[src/rtl/logic_unit_pkg.sv]
// Shared op encodings and the bitwise result function for the logic unit pipeline.
package logic_unit_pkg;

  // Widest operand the result function handles; callers zero-extend and truncate.
  localparam int unsigned MAX_W = 64;

  localparam logic [2:0] OP_NOT  = 3'b000;
  localparam logic [2:0] OP_AND  = 3'b001;
  localparam logic [2:0] OP_OR   = 3'b010;
  localparam logic [2:0] OP_XOR  = 3'b011;
  localparam logic [2:0] OP_NAND = 3'b100;
  localparam logic [2:0] OP_NOR  = 3'b101;
  localparam logic [2:0] OP_XNOR = 3'b110;
  localparam logic [2:0] OP_BUF  = 3'b111;

  function automatic logic [MAX_W-1:0] lu_result(input logic [MAX_W-1:0] a,
                                                 input logic [MAX_W-1:0] b,
                                                 input logic [2:0]       op);
    logic [MAX_W-1:0] r;
    unique case (op)
      OP_NOT:  r = ~a;
      OP_AND:  r = a & b;
      OP_OR:   r = a | b;
      OP_XOR:  r = a ^ b;
      OP_NAND: r = ~(a & b);
      OP_NOR:  r = ~(a | b);
      OP_XNOR: r = ~(a ^ b);
      OP_BUF:  r = a;
      default: r = '0;
    endcase
    return r;
  endfunction

endpackage

[src/rtl/logic_unit_fifo.sv]
// Generic synchronous FIFO; head data reads as zero while empty.
module logic_unit_fifo #(
  parameter int unsigned DW    = 10,
  parameter int unsigned DEPTH = 2
) (
  input  logic          clk,
  input  logic          rst,
  input  logic          push,
  input  logic [DW-1:0] wdata,
  input  logic          pop,
  output logic [DW-1:0] rdata,
  output logic          full,
  output logic          empty
);

  localparam int unsigned AW = $clog2(DEPTH);
  localparam logic [AW:0] FULL_CNT = (AW + 1)'(DEPTH);

  logic [DW-1:0] mem_q [DEPTH];
  logic [AW-1:0] wptr_q, wptr_d;
  logic [AW-1:0] rptr_q, rptr_d;
  logic [AW:0]   cnt_q, cnt_d;
  logic          do_push, do_pop;

  assign full    = (cnt_q == FULL_CNT);
  assign empty   = (cnt_q == '0);
  assign do_push = push && !full;
  assign do_pop  = pop && !empty;
  assign rdata   = empty ? '0 : mem_q[rptr_q];

  always_comb begin
    wptr_d = wptr_q;
    rptr_d = rptr_q;
    cnt_d  = cnt_q;
    if (do_push) wptr_d = wptr_q + 1'b1;
    if (do_pop)  rptr_d = rptr_q + 1'b1;
    unique case ({do_push, do_pop})
      2'b10:   cnt_d = cnt_q + 1'b1;
      2'b01:   cnt_d = cnt_q - 1'b1;
      default: cnt_d = cnt_q;
    endcase
  end

  always_ff @(posedge clk) begin
    if (rst) begin
      wptr_q <= '0;
      rptr_q <= '0;
      cnt_q  <= '0;
    end else begin
      wptr_q <= wptr_d;
      rptr_q <= rptr_d;
      cnt_q  <= cnt_d;
    end
  end

  // Storage needs no reset: reads are masked while empty.
  always_ff @(posedge clk) begin
    if (!rst && do_push) mem_q[wptr_q] <= wdata;
  end

endmodule

[src/rtl/logic_unit_pipe.sv]
// Registered bitwise logic unit: op result plus zero/parity flags, queued behind valid/ready.
module logic_unit_pipe #(
  parameter int unsigned WIDTH = 8,
  parameter int unsigned DEPTH = 2,
  parameter int unsigned CNT_W = 16
) (
  input  logic             clk,
  input  logic             rst,
  input  logic             in_valid,
  output logic             in_ready,
  input  logic [WIDTH-1:0] a,
  input  logic [WIDTH-1:0] b,
  input  logic [2:0]       op,
  output logic             out_valid,
  input  logic             out_ready,
  output logic [WIDTH-1:0] y,
  output logic             zero,
  output logic             parity,
  output logic [CNT_W-1:0] done_cnt
);

  import logic_unit_pkg::*;

  localparam int unsigned DW = WIDTH + 2;

  logic [WIDTH-1:0] res;
  logic [DW-1:0]    wdata, rdata;
  logic             full, empty;
  logic             accept, take;
  logic [CNT_W-1:0] done_cnt_q, done_cnt_d;

  assign res    = WIDTH'(lu_result(MAX_W'(a), MAX_W'(b), op));
  assign wdata  = {res, ~|res, ^res};

  assign in_ready  = !full;
  assign out_valid = !empty;
  assign accept    = in_valid && in_ready;
  assign take      = out_valid && out_ready;

  logic_unit_fifo #(
    .DW    (DW),
    .DEPTH (DEPTH)
  ) u_fifo (
    .clk   (clk),
    .rst   (rst),
    .push  (accept),
    .wdata (wdata),
    .pop   (take),
    .rdata (rdata),
    .full  (full),
    .empty (empty)
  );

  assign {y, zero, parity} = rdata;
  assign done_cnt          = done_cnt_q;

  always_comb begin
    done_cnt_d = done_cnt_q;
    if (take) done_cnt_d = done_cnt_q + 1'b1;
  end

  always_ff @(posedge clk) begin
    if (rst) done_cnt_q <= '0;
    else     done_cnt_q <= done_cnt_d;
  end

endmodule
[config.mk]
export PLATFORM = asap7
export DESIGN_NAME = logic_unit_pipe
export DESIGN_NICKNAME = d
export VERILOG_FILES = /design/src/rtl/logic_unit_pkg.sv /design/src/rtl/logic_unit_fifo.sv /design/src/rtl/logic_unit_pipe.sv
export SDC_FILE = /design/constraint.sdc
export NUM_CORES = 1
export LEC_CHECK = 0
export BUFFER_PORTS_ARGS = -buffer_cell BUFx2_ASAP7_75t_R
export CORE_MARGIN = 1
export CORE_UTILIZATION = 62
export CORNER = TC
export DETAILED_ROUTE_END_ITERATION = 8
export GPL_ROUTABILITY_DRIVEN = 0
export PLACE_DENSITY_LB_ADDON = 0.25
export SKIP_CTS_REPAIR_TIMING = 1
export SLEW_MARGIN = 20
export SYNTH_ARGS = -nofsm -noshare
export SYNTH_HDL_FRONTEND = slang
export SYNTH_HIERARCHICAL = 1
export SYNTH_MINIMUM_KEEP_SIZE = 0
export SYNTH_SLANG_ARGS = --single-unit
export TNS_END_PERCENT = 20
[constraint.sdc]
# times in ps, capacitances in fF
create_clock -name clk -period 945 [get_ports clk]
set_input_delay 0 -clock clk [delete_from_list [all_inputs] [get_ports clk]]
set_output_delay 0 -clock clk [all_outputs]
set_load 3 [all_outputs]
== Yosys cells after proc, flatten, opt, wreduce, memory -nomap -nowiden ==
Memories as Yosys holds them, arrays and structs flattened. A register that Yosys moved wholly into a read port is not among the register bits.
Index checks and enable logic that the tools add are counted.
Operators by class
  add/sub/neg operators: 5
  eq/ne operators: 10
  muxes and demuxes: 7
  bitwise gates (word level): 7
  reduce and logical (&&, ||, !) cells: 14
Operators with widths (number)
  8-bit case mux with 8 select lines: 1
  8-bit inverter: 4
  16-bit by 1-bit adder with 16-bit output (second input constant): 1
  3-bit equality test (second input constant): 4
  10-bit two-way mux: 1
  8-bit bitwise AND: 1
  8-bit OR: 1
  8-bit OR reduction: 1
  8-bit XOR reduction: 1
  8-bit XOR: 1
  3-bit by 2-bit equality test with 1-bit output (second input constant): 2
  1-bit logical AND: 5
  2-bit equality test (second input constant): 2
  1-bit zero test: 4
  1-bit two-way mux: 4
  2-bit case mux with 2 select lines: 1
  3-bit by 1-bit equality test with 1-bit output (second input constant): 1
  3-bit zero test: 1
  1-bit adder (second input constant): 2
  2-bit by 1-bit adder with 2-bit output (second input constant): 1
  2-bit by 1-bit equality test with 1-bit output (second input constant): 1
  2-bit zero test: 1
  2-bit nonzero test: 1
  2-bit by 1-bit subtractor with 2-bit output (second input constant): 1
Word-level totals
  bits in registers: 20
  bits in writable memories: 20
  bits of input ports: 23
  output and inout port bits: 28
  logic and storage cells: 48
  memories kept: 1
Memory list
  u_fifo.mem_q: depth 2, width 10, read ports 1, clocked after memory_dff 1, write ports 1, RTL line logic_unit_fifo.sv:19  | logic [DW-1:0] mem_q [DEPTH];

== Logic depth before layout (Yosys ltp) ==
Gate-level depths: netlist (run 1).
  depth after elaboration: 7
  mapped depth: 11
  gate-level depth less buffers: 9

== Hierarchy ==
Netlist (run 1), hierarchy kept.
By module, submodules not included
  logic_unit_pipe: instances 1, cells an instance 201, area an instance 22.730 µm², sequential area each 4.666 µm²
  logic_unit_fifo: instances 1, cells an instance 141, area an instance 16.898 µm², sequential area each 7.290 µm²

== Worst setup path after synthesis (run 1) ==
No wires, ideal clock.
  kind: reg-to-reg
  from: register u_fifo.cnt_q[0]
  to: register done_cnt_q[15], in the netlist done_cnt[15]
  library setup time: 17.3 ps
  arrival time: 403.1 ps
  data required time: 927.7 ps
  setup slack: 524.6 ps
  stages on the path, launching flop included: 11
  path buffers: 2
  period minus slack after synthesis: 420.4 ps
  cell sequence: DFFHQNx1 -> NAND2x1 -> BUFx2 -> INVx1 -> OR5x1 -> BUFx3 -> OR3x1 -> OR5x1 -> OR5x1 -> XNOR2x1 -> AND2x2
On the way
  cells in the longest elaborated chain, start to end: 3
Ends and longest elaborated chain
  from (decl): RTL line logic_unit_fifo.sv:22  | logic [AW:0] cnt_q, cnt_d;
  from (signal assigned): RTL line logic_unit_fifo.sv:52  | cnt_q <= cnt_d;
  2-bit zero test: RTL line logic_unit_fifo.sv:26  | assign empty = (cnt_q == '0);
  named net empty: RTL line logic_unit_pipe.sv:28  | logic full, empty;
  1-bit zero test: RTL line logic_unit_pipe.sv:36  | assign out_valid = !empty;
  1-bit logical AND: RTL line logic_unit_pipe.sv:38  | assign take = out_valid && out_ready;
  to (signal assigned): RTL line logic_unit_pipe.sv:64  | else done_cnt_q <= done_cnt_d;
  to (decl): RTL line logic_unit_pipe.sv:30  | logic [CNT_W-1:0] done_cnt_q, done_cnt_d;
The timed path passes the listed nets, and every way through them passes these cells.
A chain may end at the register's enable or synchronous reset.

== Worst setup path after layout (run 1) ==
Same ends and word-level chain as after synthesis.

==> results.json, run 1 <==
{
  "cp-end-kind": "register",
  "syn_area_per_cell_um2": 0.116,
  "outcome": "finished, final reports clean",
  "die_w_um": 9.99,
  "ys.warnings.count": 33,
  "final_common_cell": "INVx1",
  "p_leak_nw": 37.5,
  "final_cell_mix": "INVx1, BUFx2, DFFHQNx1, AND3x1, OA211x2",
  "die_y_um": 9.99,
  "cts_tree": "done",
  "dieArea_um2": 99.9,
  "stdcell_area_um2": 44.1,
  "synth_fp_nets": 365,
  "p_sw_share_pct": 32.3,
  "clk_pin_slew_ps": 41,
  "synth_area_um2": 39.6,
  "ys_types": 26,
  "cp_max_fo": 13,
  "regToRegSetupSlack_ps": 496,
  "p_int_w": 0.000104,
  "finalNetCount": 404,
  "totalPowerFinal_w": 0.000154,
  "grt_max_degree": 27,
  "hold_violations": 0,
  "finalMaxSlewViolations": 0,
  "syn_to_final_growth_pct": 11.3,
  "fin_setup_tns_ps": 0,
  "skew_ps": 4.55,
  "worst_setup_path_start_kind": "register",
  "fin_crit_ps": 449,
  "grt_overflow_total": 0,
  "startpoint": "u_fifo/cnt_q[0]",
  "synth-seq-cells": 41,
  "cts-root-buf": "BUFx2",
  "drtPass1Iterations": 4,
  "r2r_end": "done_cnt[15]",
  "place.detailed.hpwl_um": 485,
  "cts_sinks": 41,
  "place_inst": 427,
  "finalSetupViolCount": 0,
  "diodes": 0,
  "r2r-start": "u_fifo/cnt_q[0]",
  "clk_latency_ps": 55,
  "drtIter0Drc": 133,
  "track_usage_pct": 8.04,
  "fin_crit_sh_pct": 47.5,
  "ios": 51,
  "grt_setup_unrepaired": "no",
  "tightest_slew_ps": 168,
  "postPlaceCellArea_um2": 43.1,
  "drc": 0,
  "required_ps": 990,
  "grt_pass1_vias": 2663,
  "yosysSeqAreaShare_pct": 30.2,
  "clockBufferDepth": 2,
  "via_per_inst": 6.76,
  "whs_path_depth": 6,
  "max_cap_viol_count": 0,
  "seq_power_share_pct": 49.0,
  "drive_gt1_share_pct": 36.1,
  "ant_nets": 0,
  "worstHoldStart": "rst",
  "ir_drop_uv": 960,
  "coreArea_um2": 62.2,
  "num_vias": 2973,
  "rows": 29,
  "postSynthCellCount": 342,
  "clockPowerShare_pct": 16.4,
  "cts_buffers": 5,
  "hold_path.class": "in -> reg",
  "slew_headroom_pct": 47.6,
  "power_density_nw_per_um2": 3490,
  "port_buffers": 50,
  "start_util_pct": 63.8,
  "worstRegToRegCells": 8,
  "grt_pass1_wl_um": 1080,
  "fmax_mhz": 2230,
  "p_comb_share_pct": 34.7,
  "h-tree-depth": 2,
  "drt-total-wl_um": 655,
  "crit_type": "reg -> reg",
  "final_cell_count_no_fill": 440,
  "p_switching_w": 0.0000498,
  "arrival_ps": 494,
  "wl_per_cell_um": 1.49
}
-- cell usage after synthesis --
cell / count / area (um2)
INVx1: 66 / 2.89
DFFHQNx1: 41 / 12.0
AND3x1: 37 / 3.24
OA211x2: 30 / 3.50
AO21x1: 29 / 2.54
BUFx2: 20 / 1.46
NAND2x1: 20 / 1.75
AO221x1: 16 / 2.33
XNOR2x2: 12 / 1.92
AND2x2: 11 / 0.962
NOR2x1: 10 / 0.875
AND4x1: 8 / 0.816
OA31x2: 8 / 1.75
OA21x2: 6 / 0.612
OR2x2: 5 / 0.437
OAI21x1: 4 / 0.467
OR4x1: 4 / 0.408
OR5x1: 4 / 0.467
OR3x1: 3 / 0.262
BUFx6f: 2 / 0.292
AO21x2: 1 / 0.102
AOI21x1: 1 / 0.117
BUFx3: 1 / 0.0875
INVx2: 1 / 0.0583
XNOR2x1: 1 / 0.175
XOR2x2: 1 / 0.160
-- flip-flops by register name (all words and copies together) (netlist names), named ones only --
signal	flops
done_cnt	16
u_fifo/rptr_q	1
u_fifo/wptr_q	1
u_fifo/mem_q	20
u_fifo/cnt_q	2
-- power by group through the flow --
stage / clock (W) / combinational (W) / sequential (W)
after CTS: 0.0000255 / 0.0000530 / 0.0000754
after floorplan: 0 / 0.0000476 / 0.0000763
after detailed placement: 0 / 0.0000527 / 0.0000780
final: 0.0000252 / 0.0000534 / 0.0000754
after global placement: 0 / 0.0000522 / 0.0000777
after global routing: 0.0000268 / 0.0000560 / 0.0000762
-- area by class of cell --
cell class	count	area, um2
sequential	41	12.0
inverter	67	2.95
clock buffer	5	0.365
clock inverter	3	0.262
fill	361	18.0
timing repair buffer	55	4.01
tap	58	1.69
multi-input combinational	211	22.9
-- layer usage --
metal	GRT usage (%)	wire, um	vias up
M1	-	-	1252
M6	0	0	0
M4	2.63	58	29
M7	0	0	-
M3	15.4	319	153
M2	18.2	251	1539
M5	2.83	24	0
-- kinds of logic (layout without fill, tap and decap cells) --
kind of cell	after synthesis	in the layout	synth area share, %
buf+inv	90	130	12.1
flops	41	41	30.2
xor+xnor	14	14	5.70
compound gates	95	95	28.8
simple gates	102	102	23.3
-- worst max-delay path, cell delays in order (launching register included) --
cell      delay [ps]
DFFHQNx1          76
NAND2x1           58
INVx1             29
OR5x1             70
OR3x1             46
OR5x1             63
OR5x1             59
XNOR2x1           15
AND2x2            21
-- per-stage QoR --
stage / hold slack [ps] / setup slack [ps] / utilization, %
floorplan: -2.76 / 525 / -
global placement: 19.0 / 507 / 69.4
detailed placement: 19.2 / 500 / 69.4
CTS: -48.2 / 498 / 70.4
global route: 13.2 / 483 / 71.0
finish: 14.7 / 496 / 71.0
-- worst max path at each step --
stage / to / slack, ps / depth (start not counted)
after CTS: done_cnt[15] / 498 / 8
after global routing: done_cnt[15] / 483 / 8
after floorplan: done_cnt[15] / 525 / 10
final: done_cnt[15] / 496 / 8
after global placement: done_cnt[15] / 507 / 8
after detailed placement: done_cnt[15] / 500 / 8
Power figures use the tool's default switching activity.
==> inputs of run 2 (changes only) <==
CORE_UTILIZATION = 52   (was 62)
clock period = 400 ps   (was 945 ps; I/O delays follow)
==> run 2 against run 1 <==
Compared with the run above:
- core utilization fell by 11 points
- die area grew 15%
- global-route usage shrank 0.48 points
- clock-buffer cell count up 2
- via count is 0.61% higher
- clock skew grew 1.2 ps
==> results.json, run 2 (same netlist as run 1, synthesis figures left out) <==
{
  "drtPass1Iterations": 3,
  "skew_ps": 5.76,
  "worst_setup_path_start_kind": "register",
  "ir_drop_uv": 2240,
  "worst-path-buf-inv": 1,
  "cp_num_cells": 8,
  "wl_m4_um": 54,
  "final_cell_mix": "INVx1, BUFx2, DFFHQNx1, AND3x1, OA211x2",
  "wl_per_cell_um": 1.50,
  "p_leak_nw": 38.7,
  "cp_max_fo": 5,
  "wl_m2_um": 278,
  "grt_overflow_total": 0,
  "fin_crit_ps": 366,
  "die_w_um": 10.7,
  "crit_type": "reg -> reg",
  "hold_path.class": "in -> reg",
  "critical-path-top-delay-family": "simple AND/OR/NAND/NOR gates",
  "die_y_um": 10.7,
  "regMostFlops": "u_fifo/mem_q",
  "cts_sinks": 41,
  "num_vias": 2991,
  "via_per_inst": 6.60,
  "power_density_nw_per_um2": 8370,
  "max_stage_delay_ps": 75,
  "place.detailed.hpwl_um": 509,
  "drtIter0Drc": 65,
  "dieArea_um2": 115,
  "clk_pin_slew_ps": 42,
  "fin_setup_tns_ps": 0,
  "port_buffers": 50,
  "final_cell_count_no_fill": 453,
  "ant_nets": 0,
  "coreArea_um2": 75.1,
  "drive_gt1_share_pct": 37.5,
  "outcome": "finished, final reports clean",
  "final_common_cell": "INVx1",
  "slowest_stage": "DFFHQNx1",
  "finalSetupViolCount": 0,
  "finalMaxSlewViolations": 0,
  "ios": 51,
  "h-tree-depth": 2,
  "cts_tree": "done",
  "fin_crit_sh_pct": 91.5,
  "fin_ws_ps": 34.1,
  "fillers": 437,
  "largest_register_ff_count": 20,
  "route.m3.wl_um": 318,
  "diodes": 0,
  "clk_latency_ps": 55,
  "grt_pass1_vias": 2752,
  "p_switching_w": 0.000117,
  "hold_violations": 0,
  "whs_path_depth": 6,
  "worstRegToRegCells": 8,
  "clockBufferDepth": 2,
  "clockPowerShare_pct": 18.8,
  "grt_pass1_wl_um": 1150,
  "finalNetCount": 411,
  "grt_max_degree": 26,
  "grt_setup_unrepaired": "no",
  "routed.top_layer": "M5",
  "crit_chain": "NAND2x1 -> INVx2 -> OR5x1 -> OR3x1 -> OR5x1 -> OR5x1 -> XNOR2x1 -> AND2x2",
  "required_ps": 448,
  "p_int_w": 0.000261,
  "arrival_ps": 414,
  "crit_top_cell": "OR5x1",
  "max_cap_viol_count": 0,
  "post-place-ws_ps": 34.4,
  "p_sw_share_pct": 30.9,
  "cts-root-buf": "BUFx2",
  "track_usage_pct": 7.56,
  "rows": 32,
  "drc": 0,
  "p_comb_share_pct": 34.3,
  "place_inst": 440,
  "syn_to_final_growth_pct": 13.8,
  "drt-total-wl_um": 680,
  "tightest_slew_ps": 162,
  "fmax_mhz": 2730,
  "start_util_pct": 52.8,
  "slew_headroom_pct": 49.5,
  "cts_buffers": 5,
  "cp-end-kind": "register",
  "seq_power_share_pct": 47.0
}
-- run 2: final cells by class --
| class | count | area, um2 | share of cell area, % |
|---|---|---|---|
| tap | 64 | 1.87 | 4.14 |
| clock buffer | 7 | 0.685 | 1.52 |
| timing repair buffer | 62 | 4.62 | 10.3 |
| inverter | 67 | 2.96 | 6.57 |
| multi-input combinational | 211 | 22.9 | 50.8 |
| clock inverter | 1 | 0.102 | 0.226 |
| sequential | 41 | 12.0 | 26.5 |
-- run 2: worst min-delay path: stages --
cell and delay, ps:
BUFx2 13, BUFx2 15, BUFx2 17, BUFx2 20
NOR2x1 10, BUFx2 17
-- run 2: path summary, 6_finish.rpt --
kind	from	endpoint	slack (ps)
max	u_fifo/cnt_q[1]	done_cnt[15]	34
min	rst	u_fifo/cnt_q[0]	16
max reg2reg	u_fifo/cnt_q[1]	done_cnt[15]	34
min reg2reg	u_fifo/mem_q[1][8]	u_fifo/mem_q[1][8]	64
-- run 2: routing by layer --
layer / up-vias / global-route usage [%]
M1: 1266 / -
M2: 1571 / 17.7
M3: 126 / 14.2
M4: 28 / 2.51
M5: 0 / 2.83
M6: 0 / 0
M7: - / 0
-- run 2: power groups by stage --
stage / Sequential [W] / Clock, W / Combinational (W)
global placement: 0.000183 / 0 / 0.000127
finish: 0.000177 / 0.0000708 / 0.000129
floorplan: 0.000180 / 0 / 0.000113
detailed placement: 0.000183 / 0 / 0.000128
CTS: 0.000177 / 0.0000717 / 0.000128
global route: 0.000179 / 0.0000752 / 0.000136
-- run 2: through the flow --
step | util [%] | hold WS (ps) | total power (W) | area (um2)
after floorplan | - | -2.76 | 0.000293 | 39.7
after global placement | 58.5 | 20.6 | 0.000310 | 43.9
after detailed placement | 58.5 | 20.6 | 0.000311 | 43.9
after CTS | 59.5 | -48.1 | 0.000377 | 44.7
after global routing | 60.0 | 13.2 | 0.000390 | 45.1
final | 60.0 | 16.4 | 0.000377 | 45.1
==> inputs of run 3 (changes only) <==
BUFFER_PORTS_ARGS = -buffer_cell BUFx3_ASAP7_75t_R   (was -buffer_cell BUFx2_ASAP7_75t_R)
MAX_ROUTING_LAYER = M5   (was unset)
==> run 3 against run 2 <==
Compared with the run above:
- critical path depth unchanged
- sequential power about the same
- wire length down 1.9%
- largest cell class unchanged
- largest power group unchanged
==> results.json, run 3 (same netlist as run 1, synthesis figures left out) <==
{
  "worstHoldStart": "rst",
  "worst_setup_path_start_kind": "register",
  "grt_setup_unrepaired": "no",
  "outcome": "finished, final reports clean",
  "clockBufferDepth": 2,
  "fin_ws_ps": 24.9,
  "p_sw_share_pct": 29.5,
  "via_per_inst": 6.59,
  "fin_crit_ps": 375,
  "wl_per_cell_um": 1.48,
  "grt_pass1_wl_um": 1110,
  "worstRegToRegCells": 8,
  "fin_crit_sh_pct": 93.8,
  "largest_register_ff_count": 20,
  "clk_latency_ps": 55,
  "finalMaxSlewViolations": 0,
  "track_usage_pct": 9.41,
  "dieArea_um2": 115,
  "max_stage_delay_ps": 66,
  "r2r_end": "done_cnt[15]",
  "p_leak_nw": 41.3,
  "skew_ps": 5.68,
  "r2r-start": "u_fifo/cnt_q[1]",
  "slowest_stage": "OR5x1",
  "syn_to_final_growth_pct": 15.7,
  "crit_chain": "NAND2x1 -> INVx2 -> OR5x1 -> OR3x1 -> OR5x1 -> OR5x1 -> XNOR2x1 -> AND2x2",
  "postPlaceCellArea_um2": 44.5,
  "crit_top_cell": "OR5x1",
  "cts_tree": "done",
  "finalNetCount": 409,
  "drtPass1Iterations": 4,
  "fmax_mhz": 2670,
  "hold_violations": 0,
  "drc": 0,
  "crit_type": "reg -> reg",
  "cts_buffers": 5,
  "fin_setup_tns_ps": 0,
  "power_density_nw_per_um2": 8600,
  "die_w_um": 10.7,
  "cp-end-kind": "register",
  "ant_nets": 0,
  "diodes": 0,
  "p_switching_w": 0.000116,
  "die_y_um": 10.7,
  "ir_drop_uv": 2220,
  "max_cap_viol_count": 0,
  "post-place-ws_ps": 30.7,
  "cts-root-buf": "BUFx2",
  "hold-path-endpoint": "u_fifo/cnt_q[1]",
  "drive_gt1_share_pct": 37.2,
  "clockPowerShare_pct": 21.2,
  "regToRegSetupSlack_ps": 25,
  "startpoint": "u_fifo/cnt_q[1]",
  "cp_max_fo": 7,
  "tightest_slew_ps": 164,
  "grt_overflow_total": 0,
  "coreArea_um2": 75.1,
  "h-tree-depth": 2,
  "port_buffers": 50,
  "final_cell_mix": "INVx1, BUFx3, DFFHQNx1, AND3x1, OA211x2",
  "grt_max_degree": 27,
  "finalSetupViolCount": 0,
  "finalHoldWorstSlack_ps": 13.6,
  "arrival_ps": 418,
  "rows": 32,
  "ios": 51,
  "final_common_cell": "INVx1",
  "slew_headroom_pct": 48.6,
  "place.detailed.hpwl_um": 504,
  "stdcell_area_um2": 45.8,
  "drt-total-wl_um": 667,
  "regMostFlops": "u_fifo/mem_q",
  "grt_pass1_vias": 2706,
  "clk_pin_slew_ps": 41,
  "num_vias": 2972,
  "seq_power_share_pct": 44.9,
  "start_util_pct": 52.8,
  "utilization_pct": 61.0,
  "cts_sinks": 41,
  "hold_path.class": "in -> reg",
  "whs_path_depth": 6,
  "drtIter0Drc": 53,
  "p_comb_share_pct": 33.8,
  "p_int_w": 0.000278,
  "required_ps": 443
}
## run 3: worst max-delay path by stage
stage,endpoint,cells past startpoint
2_1_floorplan,done_cnt[15],10
5_1_grt,done_cnt[15],8
3_3_place_gp,done_cnt[15],8
6_report,done_cnt[15],8
4_1_cts,done_cnt[15],8
3_5_place_dp,done_cnt[15],8
## run 3: critical path, delay by kind of cell, from the launching register on
family,cells,cell delay (ps)
XOR/XNOR,1,15
buffers and inverters,1,12
flip-flops,1,63
AND/OR/NAND/NOR,6,271
## run 3: final cells by class
class / count / area (um2)
fillers: 417 / 29.3
multi-input cells: 211 / 22.9
flip-flops and latches: 41 / 12.0
repair buffers: 60 / 5.18
inverters: 67 / 2.96
well taps: 64 / 1.87
clock buffers: 7 / 0.919
clock inverters: 1 / 0.0729
## run 3: metrics by stage
stage	cells	total power, W
global placement	438	0.000314
floorplan	342	0.000293
detailed placement	438	0.000315
global route	451	0.000407
finish	451	0.000394
CTS	446	0.000395
## run 3: power groups by stage
stage | registers [W] | logic (W) | clock network [W]
global route | 0.000178 | 0.000140 | 0.0000879
global placement | 0.000183 | 0.000131 | 0
detailed placement | 0.000183 | 0.000132 | 0
floorplan | 0.000180 | 0.000113 | 0
finish | 0.000177 | 0.000133 | 0.0000837
CTS | 0.000177 | 0.000132 | 0.0000849
## run 3: routing by layer
| layer | track usage (%) | routed length, um | vias up |
|---|---|---|---|
| M1 | - | - | 1263 |
| M2 | 16.8 | 270 | 1560 |
| M3 | 14.0 | 322 | 125 |
| M4 | 2.30 | 51 | 24 |
| M5 | 2.16 | 22 | 0 |
| M6 | - | 0 | 0 |
| M7 | - | 0 | - |
